## src/rtl/mult_ctrl.sv

```systemverilog
// Sequential signed 8x8 shift-add multiplier controller: IDLE -> CALC -> DONE.
// Optional MULT_CTRL_EARLY_EXIT_EN ends CALC as soon as the remaining multiplier bits are zero.
module mult_ctrl #(
  parameter int DW = 8,
  parameter int PW = 16
) (
  input  logic          i_clk,
  input  logic          i_rst,
  input  logic          i_start,
  input  logic [DW-1:0] i_multiplicand,
  input  logic [DW-1:0] i_multiplier,
  input  logic          i_ack,
  output logic [PW-1:0] o_product,
  output logic          o_sign,
  output logic          o_stop,
  output logic          o_busy
);

  localparam int CW = (DW > 1) ? $clog2(DW) : 1;

  typedef enum logic [1:0] {
    IDLE = 2'd0,
    CALC = 2'd1,
    DONE = 2'd2
  } state_t;

  state_t        state;
  state_t        state_nxt;
  logic [PW-1:0] mcand;
  logic [PW-1:0] acc;
  logic [PW-1:0] acc_sum;
  logic [DW-1:0] mplier;
  logic [DW-1:0] mag_a;
  logic [DW-1:0] mag_b;
  logic [CW-1:0] cnt;
  logic          sign_r;
  logic          capture;
  logic          last_iter;

  // Magnitudes are unsigned DW-bit values, so -2^(DW-1) maps cleanly to 2^(DW-1).
  always_comb begin
    mag_a = i_multiplicand[DW-1] ? (~i_multiplicand + DW'(1)) : i_multiplicand;
    mag_b = i_multiplier[DW-1]   ? (~i_multiplier   + DW'(1)) : i_multiplier;
  end

  assign acc_sum = mplier[0] ? (acc + mcand) : acc;
  assign capture = i_start && ((state == IDLE) || (state == DONE));

`ifdef MULT_CTRL_EARLY_EXIT_EN
  assign last_iter = (cnt == CW'(DW-1)) || (mplier[DW-1:1] == '0);
`else
  assign last_iter = (cnt == CW'(DW-1));
`endif

  // NOTE: sequential state uses non-blocking assignments so every register
  // samples pre-edge values, independent of block ordering.
  always_ff @(posedge i_clk or posedge i_rst) begin
    if (i_rst) state <= IDLE;
    else       state <= state_nxt;
  end

  // NOTE: the default assignment first keeps this block free of inferred latches.
  always_comb begin
    state_nxt = state;
    case (state)
      IDLE:    if (i_start) state_nxt = CALC;
      CALC:    if (last_iter) state_nxt = DONE;
      DONE: begin
        if (i_start)    state_nxt = CALC;
        else if (i_ack) state_nxt = IDLE;
      end
      default: state_nxt = IDLE;
    endcase
  end

  always_ff @(posedge i_clk or posedge i_rst) begin
    if (i_rst) begin
      mcand     <= '0;
      mplier    <= '0;
      acc       <= '0;
      cnt       <= '0;
      sign_r    <= 1'b0;
      o_product <= '0;
      o_sign    <= 1'b0;
    end else if (capture) begin
      mcand     <= {{(PW-DW){1'b0}}, mag_a};
      mplier    <= mag_b;
      sign_r    <= i_multiplicand[DW-1] ^ i_multiplier[DW-1];
      acc       <= '0;
      cnt       <= '0;
      o_product <= '0;
    end else if (state == CALC) begin
      acc    <= acc_sum;
      mcand  <= mcand << 1;
      mplier <= mplier >> 1;
      cnt    <= cnt + CW'(1);
      if (last_iter) begin
        o_product <= acc_sum;
        // A zero product is never reported as negative.
        o_sign    <= sign_r & (|acc_sum);
      end
    end
  end

  assign o_stop = (state == DONE);
  assign o_busy = (state == CALC);

endmodule

```

## config.mk

```make
export PLATFORM = ihp-sg13g2
export DESIGN_NAME = mult_ctrl
export DESIGN_NICKNAME = d
export VERILOG_FILES = /design/src/rtl/mult_ctrl.sv
export SDC_FILE = /design/constraint.sdc
export NUM_CORES = 1
export LEC_CHECK = 0
export ABC_AREA = 1
export BUFFER_PORTS_ARGS = -buffer_cell sg13g2_buf_1
export CORE_ASPECT_RATIO = 1.25
export CORE_MARGIN = 35
export CORE_UTILIZATION = 48
export CTS_CLUSTER_SIZE = 8
export DETAILED_ROUTE_END_ITERATION = 12
export PLACE_DENSITY = 0.7
export RECOVER_POWER = 50
export SYNTH_ARGS = -nofsm -noshare
export SYNTH_HDL_FRONTEND = slang
export SYNTH_SLANG_ARGS = --single-unit
```

## constraint.sdc

```tcl
create_clock -name i_clk -period 4.4 [get_ports i_clk]
set_input_delay 0 -clock i_clk [delete_from_list [all_inputs] [get_ports i_clk]]
set_output_delay 0 -clock i_clk [all_outputs]
set_load 0.1 [all_outputs]
```

* Yosys cells after proc, flatten, opt, wreduce, memory -nomap -nowiden *
Cells that the tools add are included.
Widths: inputs -> output; s select.

storage, ports and cells
  bits in registers = 63
  word-level logic and storage cells = 51

cells by class
  bitwise gates (word level) = 5
  muxes and demuxes = 19
  equality and inequality tests = 6
  add/sub/neg operators = 4
  reductions and logical operators = 9

operators with widths
  operator             number
  $mux 16              8
  $mux 8               4
  $add 16x16->16       1
  $add 8x1->8 const B  2
  $not 8->8            2
  $reduce_or 16->1     1
  $mux 2               4
  $mux 3               2
  $pmux 2 s3           1
  $reduce_and 3->1     2
  $reduce_bool 2->1    2
  $add 3x1->3 const B  1
  $eq 3x3->1 const B   1
  $ne 3x3->1 const B   1
  $eq 2x1->1 const B   1
  $eq 2x2->1 const B   1
  $logic_not 2->1      1
  $ne 2x1->1 const B   1
  $ne 2x2->1 const B   1
  $reduce_and 2->1     1
  $and 1x1->1          1
  $logic_and 1x1->1    1
  $logic_or 1x1->1     1
  $not 1->1            1
  $xor 1x1->1          1

* Longest topological paths before layout *
Gate-level depths: netlist of the first run.

  depth in word-level cells = 5
  depth in mapped cells = 24
  mapped depth without buffers = 24

* Least setup slack after synthesis of the first run *
Ideal clock, no wire load.

  path kind = reg2reg
  start = register acc[0]
  end = register o_sign
  period minus slack after synthesis = 1758 ps
  cell stages (with the launch flop) = 23
  slack = 2642 ps
  data required time = 4280 ps
  arrival time = 1639 ps
  cell sequence = dfrbpq_1 -> nand2_2 -> o21ai_1 -> nand2_2 -> nand2_2 -> nand2_2 -> nand3_1 -> nand3_1 -> nand2_2 -> nand2_2 -> nand2_2 -> nand3_1 -> nand2_2 -> nand3_1 -> nand2_2 -> nand3_1 -> nand3b_1 -> nand2_2 -> nor2_2 -> nor2b_2 -> nand2_2 -> nand2_2 -> nand2_2

between the ends
  cells in the longest elaborated chain, start to end = 4

RTL lines
  item                      line  RTL
  start: declaration        30    logic [PW-1:0] acc;
  start signal: assignment  93    acc <= acc_sum;
  $add 16x16->16            46    assign acc_sum = mplier[0] ? (acc + mcand) : acc;
  $mux 16 (*)               46
  $reduce_or 16->1 (*)      100   o_sign <= sign_r & (|acc_sum);
  $and 1x1->1 (*)           100
  end signal: assignment    100
  end: declaration          14    output logic o_sign,

Every way passes the cells marked *; elsewhere a longest branch is shown, timed or not.
A chain may end at the register's enable or synchronous reset.

* Final worst setup path of the first run *
Ends and elaborated chain as after synthesis.

==> results of run 1 <==
-- metal layers --
metal	wire, um	part of all wire	vias to the layer above	track usage
Metal1	-	-	1769	-
Metal2	7671	0.57	1497	0.1386
Metal3	5313	0.40	69	0.07313
Metal4	372	0.028	0	0.0001215
Metal5	0	0	-	0
-- path summary, 6_finish.rpt --
path	from	end	slack, ps	cells after the start
min in group i_clk	i_multiplier[7]	mplier[3]	110	5
min reg2reg	o_product[13]	o_product[13]	280	2
min	i_rst	o_product[1]	10	2
max reg2reg	acc[0]	o_sign	2320	22
max in group asynchronous	i_rst	acc[8]	3860	4
max	acc[0]	o_sign	2320	22
-- Yosys cell counts --
library cell / count / area share
o21ai_1: 74 / 0.10
buf_1: 16 / 0.017
xnor2_1: 16 / 0.035
nand3_1: 22 / 0.030
a21oi_1: 16 / 0.022
nand2b_1: 7 / 0.0095
nor2b_1: 3 / 0.0041
mux2_1: 9 / 0.024
nand2b_2: 3 / 0.0065
nand2_2: 19 / 0.031
nor2_1: 33 / 0.036
or3_1: 2 / 0.0038
a21o_1: 1 / 0.0019
nor2_2: 1 / 0.0016
a22oi_1: 4 / 0.0065
and2_1: 2 / 0.0027
inv_1: 66 / 0.054
a221oi_1: 2 / 0.0044
or2_1: 3 / 0.0041
nor2b_2: 1 / 0.0019
nand3b_1: 2 / 0.0038
a21oi_2: 1 / 0.0022
buf_4: 1 / 0.0022
nor3_1: 3 / 0.0041
nand4_1: 4 / 0.0065
xor2_1: 5 / 0.011
dfrbpq_1: 63 / 0.46
buf_2: 1 / 0.0014
nand2_1: 101 / 0.11
-- cell families after synthesis --
logic type | Yosys count | synth area share
mux | 9 | 0.02447
flops | 63 | 0.4625
buf+inv | 84 | 0.07477
simple gates | 206 | 0.2553
compound gates | 98 | 0.1373
xor+xnor | 21 | 0.04568
-- area by class of cell --
class                   count  area, um2  area share
repair buffers             89      827.4      0.1066
clock inverters             1      5.443   0.0007016
flip-flops and latches     63       3086      0.3978
inverters                  66      359.3     0.04630
multi-input cells         334       3088      0.3980
clock buffers              17      391.9     0.05051
-- state kept, by name, indices dropped and copies added (netlist names) --
| register | count |
|---|---|
| state | 2 |
| sign_r | 1 |
| mcand | 16 |
| cnt | 3 |
| o_sign | 1 |
| mplier | 8 |
| acc | 16 |
| o_product | 16 |
-- power groups by stage --
stage | Combinational, W | Clock (W) | Sequential, W
floorplan | 0.000778 | 0 | 0.00142
global placement | 0.00121 | 0 | 0.00124
detailed placement | 0.00124 | 0 | 0.00124
CTS | 0.00126 | 0.000434 | 0.00124
global route | 0.00139 | 0.000457 | 0.00126
finish | 0.00126 | 0.000426 | 0.00124
-- stage by stage --
stage	hold WS, ps	utilization	instances	total power [W]	area (um2)
2_1_floorplan	108.1	-	481	0.002197	6673
3_3_place_gp	214.8	0.5207	532	0.002452	7034
3_5_place_dp	217.2	0.5207	532	0.002485	7034
4_1_cts	1.241	0.5743	570	0.002930	7758
5_1_grt	0.9522	0.5743	570	0.003102	7758
6_report	9.556	0.5743	570	0.002920	7758
-- critical path, stage by stage, from the launching register on --
cell,delay [ps]
dfrbpq_1,210
nand2_2,80
o21ai_1,180
nand2_2,80
nand2_2,60
nand2_2,50
nand3_1,70
nand3_1,130
nand2b_2,60
nand3_1,120
nand2b_2,50
nand3_1,100
nand2b_2,70
nand2_2,50
nand2_2,50
xnor2_1,70
a21oi_1,170
nand2_1,100
nor2_2,50
nor2b_2,110
nand2_2,50
nand2_2,30
nand2_2,40
-- placed cells by master (no fill, tap or decap), types with 3 or more instances in the layout --
cell type	instances
nand2_1	101
o21ai_1	74
buf_1	69
inv_1	67
dfrbpq_1	63
nor2_1	33
nand3_1	22
dlygate4sd3_1	20
nand2_2	19
a21oi_1	16
xnor2_1	16
buf_8	16
mux2_1	9
nand2b_1	7
xor2_1	5
a22oi_1	4
nand4_1	4
nand2b_2	3
or2_1	3
nor3_1	3
nor2b_1	3
-- repair_timing --
action / 4_1_cts / 5_1_grt
hold buffers: 20 / 0
resized for setup: 0 / 0
endpoints found under the hold margin: 17 / 0
==> results.py, run 1 <==
metrics = {
    "power_and_ir_drop": {
        "clkPwrFrac": 0.146,
        "intPower_w": 0.001801,
        "sw_frac_of_total": 0.3830,
        "combPwrFrac": 0.431,
        "p_seq_frac": 0.423,
        "vdd_ir_drop_max_mv": 7.625,
        "p_sw_w": 0.001118,
        "cellPowerDensity_nw_per_um2": 376.3,
        "leakage_nw": 402.7,
    },
    "worst_setup_path": {
        "critPathCaptureType": "register",
        "worstSetupPathType": "register to register",
        "cp.required_ps": 4620,
        "cp.arrival_ps": 2290,
        "start_kind": "register",
        "critPathMaxFanout": 3,
    },
    "grt": {
        "overflow": 0,
        "grt_pass1_vias": 3189,
        "grt_max_degree": 17,
        "antenna_found_initial": 0,
        "grt_use_total": 0.05133,
        "grt_pass1_wl_um": 20970,
    },
    "final_layout": {
        "drive_above_1_share": 0.07368,
        "area_growth_pct": 16.26,
        "final_nets": 591,
        "antenna_cells": 0,
        "n_fill_cell": 739,
    },
    "timing": {
        "worstMarginPinSlew_ps": 436.2,
        "skew_ps": 5.612,
        "final.setup.tns_ps": 0,
        "maxSlewHeadroom": 0.8260,
        "layout_setup_ws_ps": 2324,
        "setup_viol": 0,
        "finalHoldViolCount": 0,
        "post-route-period-util": 0.4718,
        "drv_slew": 0,
        "fin_crit_ps": 2076,
        "max_freq_mhz": 481.7,
        "drv_fanout": 1,
        "rsz0062_at_grt": "false",
    },
    "clock_network": {
        "clock_latency_ps": 330,
        "root_buffer": "buf_4",
        "path_clk_slew_ps": 30,
        "numClockSinks": 63,
        "clock_path_buffers": 2,
        "cts_setup_buffers": 0,
        "htreeDepth": 4,
        "cts_buffers": 17,
        "cts_tree": "done",
    },
    "drt": {
        "finalWirelength_um": 13360,
        "dr_total_vias": 3335,
        "wire_per_inst_um": 23.43,
        "firstDrtPassIters": 4,
        "ant_nets": 0,
        "first_iter_violations": 202,
        "post-route-drc-count": 0,
        "viasPerCell": 5.851,
    },
    "run_status": {
        "outcome": "finished with violations",
        "failed_checks": "max-fanout violations",
    },
    "placement": {
        "place_congestion": 0.5141,
        "dp_hpwl_um": 10500,
        "dp_slack_ps": 2350,
        "portBuffers": 38,
    },
    "min_path": {
        "hold_class": "input pin to async pin",
    },
    "die": {
        "dieArea_um2": 35410,
        "ios": 39,
        "initial_core_util": 0.4940,
        "n_tap_cell": 0,
        "core_um2": 13510,
        "core.rowCount": 34,
        "die_y_um": 201.8,
        "die_w_um": 175.5,
    },
    "yosys": {
        "ys_ff_latch": 63,
        "yosysSeqAreaShare": 0.4625,
        "yosys_warnings": 1,
        "synth.avg_cell_area_um2": 13.87,
        "synth_cell_types": 29,
        "synth_fp_nets": 501,
        "postSynthCellCount": 481,
        "synth_area_um2": 6673,
    },
    "run": {
        "cap_viol_max_count": 0,
    },
}
(Power assumes the default switching activity.)
==> run 2, diff against run 1 <==
--- a/config.mk
+++ b/config.mk
@@ -5,14 +5,14 @@
 export SDC_FILE = /design/constraint.sdc
 export NUM_CORES = 1
 export LEC_CHECK = 0
-export ABC_AREA = 1
+export ABC_AREA = 0
 export BUFFER_PORTS_ARGS = -buffer_cell sg13g2_buf_1
 export CORE_ASPECT_RATIO = 1.25
 export CORE_MARGIN = 35
 export CORE_UTILIZATION = 48
 export CTS_CLUSTER_SIZE = 8
 export DETAILED_ROUTE_END_ITERATION = 12
-export PLACE_DENSITY = 0.7
+export PLACE_DENSITY = 0.69
 export RECOVER_POWER = 50
 export SYNTH_ARGS = -nofsm -noshare
 export SYNTH_HDL_FRONTEND = slang
==> constraint.sdc (replaced) <==
create_clock -name i_clk -period 2 [get_ports i_clk]
set_input_delay 0 -clock i_clk [delete_from_list [all_inputs] [get_ports i_clk]]
set_output_delay 0 -clock i_clk [all_outputs]
set_load 0.1 [all_outputs]
==> results.py, run 2 <==
metrics = {
    "die": {
        "n_tap_cell": 0,
        "core.rowCount": 36,
        "core_um2": 15350,
        "dieArea_um2": 38760,
        "ios": 39,
        "die_y_um": 211.5,
        "die_w_um": 183.2,
        "initial_core_util": 0.5011,
    },
    "timing": {
        "max_freq_mhz": 512.9,
        "skew_ps": 9.002,
        "maxSlewHeadroom": 0.8170,
        "rsz0062_at_grt": "true",
        "finalHoldViolCount": 0,
        "worstMarginPinSlew_ps": 459.0,
        "layout_setup_ws_ps": 50.19,
        "fin_crit_ps": 1950,
        "drv_fanout": 1,
        "setup_viol": 0,
        "drv_slew": 0,
        "post-route-period-util": 0.9749,
    },
    "drt": {
        "post-route-drc-count": 0,
        "wl_metal3_um": 6153,
        "highest_layer": "Metal4",
        "wire_per_inst_um": 24.98,
        "firstDrtPassIters": 5,
        "finalWirelength_um": 16160,
        "first_iter_violations": 226,
        "routedLengthmetal2_um": 9144,
        "dr_total_vias": 4116,
        "ant_nets": 0,
        "viasPerCell": 6.362,
        "metal4WireLength_um": 865,
    },
    "placement": {
        "dp_hpwl_um": 12170,
        "portBuffers": 38,
        "place_congestion": 0.5019,
        "dp_slack_ps": 17.30,
        "dpl-instance-area_um2": 7875,
    },
    "grt": {
        "grt_use_total": 0.05500,
        "grt_pass1_vias": 3839,
        "grt_pass1_wl_um": 24830,
        "grt_max_degree": 17,
        "overflow": 0,
        "antenna_found_initial": 0,
    },
    "final_layout": {
        "area_growth_pct": 15.73,
        "antenna_cells": 0,
        "final_nets": 668,
        "drive_above_1_share": 0.06646,
        "final_cell_mix": "buf_1 (122), o21ai_1 (70), nand2_1 (63)",
        "final_cell_area_um2": 8901,
        "layout_commonest_cell": "buf_1",
        "largest_registers": "acc x16, mcand x16, o_product x16",
    },
    "worst_setup_path": {
        "critPathMaxStageDelay_ps": 240,
        "worstSetupPathType": "register to register",
        "worst-path-stages": 12,
        "cp.buffers_inverters": 1,
        "path_cells": "a22oi_1 > a221oi_1 > nand3_1 > nor3_2 > buf_1 > o21ai_1 > a21oi_1 > xnor2_1 > and3_1 > nand4_1 > nor4_2 > a22oi_1",
        "critPathCaptureType": "register",
        "path_delay_family": "simple AND/OR/NAND/NOR gates",
        "r2r-start": "acc[10]",
        "slowest_stage": "a221oi_1",
        "cpMostUsedCell": "a22oi_1",
        "r2r_end": "o_sign",
        "critPathMaxFanout": 6,
        "cp.arrival_ps": 2160,
        "rrSetupSlack_ps": 50,
        "start_kind": "register",
        "r2r_cells": 12,
        "cp.required_ps": 2210,
    },
    "yosys": {
        "yosys_warnings": 1,
        "synth_top_area_frac": 0.4013,
        "synth_fp_nets": 549,
        "yosysSeqAreaShare": 0.4013,
        "yosysTopAreaCell": "dfrbpq_1",
        "synth_cell_types": 33,
        "postSynthCellCount": 529,
        "ys_top_cells_by_count": "o21ai_1 (70), nand2_1 (66), dfrbpq_1 (63), nand3_1 (36), buf_1 (34)",
        "synth_area_um2": 7691,
        "synth_most_common_cell": "o21ai_1",
        "synth_flop_cell": "dfrbpq_1",
        "ys_ff_latch": 63,
        "synth.avg_cell_area_um2": 14.54,
        "synth_area_leaders": "dfrbpq_1 (40%), o21ai_1 (8.3%), nand2_1 (6.2%)",
    },
    "clock_network": {
        "cts_buffers": 17,
        "cts_tree": "done",
        "root_buffer": "buf_4",
        "numClockSinks": 63,
        "clock_latency_ps": 330,
        "path_clk_slew_ps": 30,
        "htreeDepth": 4,
        "clock_path_buffers": 2,
    },
    "power_and_ir_drop": {
        "vdd_ir_drop_max_mv": 8.613,
        "cellPowerDensity_nw_per_um2": 727.6,
        "leakage_nw": 453.7,
        "p_total_w": 0.006476,
    },
    "run": {
        "cap_viol_max_count": 0,
    },
    "min_path": {
        "hold_class": "input pin to async pin",
    },
    "run_status": {
        "outcome": "finished with violations",
        "failed_checks": "max-fanout violations",
    },
}
run 2: how the worst max path moves through the flow:
| stage | slack (ps) | end | startpoint |
|---|---|---|---|
| 3_3_place_gp | 80 | o_sign | acc[0] |
| 3_5_place_dp | 20 | o_sign | acc[0] |
| 6_report | 50 | o_sign | acc[10] |
| 4_1_cts | 10 | o_sign | acc[0] |
| 5_1_grt | -30 | o_sign | mcand[9] |
| 2_1_floorplan | 250 | o_sign | mcand[0] |
run 2: final cells by class:
cell class | count | area, um2
fillers | 831 | 6448
multi-input cells | 384 | 3919
flip-flops and latches | 63 | 3101
repair buffers | 149 | 1305
clock buffers | 17 | 391.9
inverters | 33 | 179.6
clock inverters | 1 | 5.443
run 2: worst reg2reg max path, delay by kind of cell, from the launching register on:
kind	cells	stage delay, ps
buffers and inverters	1	120
DFF	1	220
and+or+nand+nor	5	790
AOI/OAI and AO/OA	5	590
xor gates and xnor gates	1	130
run 2: logic make-up (layout without fill, tap and decap cells):
kind of cell / Yosys count / after routing / share of synthesized area
and+or+nand+nor: 219 / 219 / 0.2628
xor gates and xnor gates: 39 / 39 / 0.07361
AOI/OAI and AO/OA: 119 / 119 / 0.1521
DFF: 63 / 63 / 0.4013
buffers and inverters: 82 / 200 / 0.09366
muxes: 7 / 7 / 0.01651
run 2: metrics by stage:
stage,instances,hold WS [ps],setup TNS [ps],util
4_1_cts,621,3.761,0,0.5644
3_3_place_gp,579,192.1,0,0.5130
2_1_floorplan,529,95.57,0,-
3_5_place_dp,579,199.1,0,0.5130
5_1_grt,647,20.63,-72.54,0.5799
6_report,647,14.33,0,0.5799
run 2: metal layers:
| metal | up-vias | track usage |
|---|---|---|
| Metal1 | 2095 | - |
| Metal2 | 1860 | 0.1505 |
| Metal3 | 161 | 0.07640 |
| Metal4 | 0 | 0.0008950 |
| Metal5 | - | 0 |
run 2: what timing repair did:
item,4_1_cts,5_1_grt
endpoints found under the setup margin,0,8
hold endpoints to repair,19,0
setup buffers,0,26
hold buffers,24,0
gates resized for setup,0,17
run 2: where the power goes:
| part | switching (W) | internal (W) |
|---|---|---|
| Combinational | 0.00183 | 0.000942 |
| Clock | 0.000358 | 0.000603 |
| Sequential | 0.000315 | 0.00243 |
| Total | 0.00250 | 0.00398 |
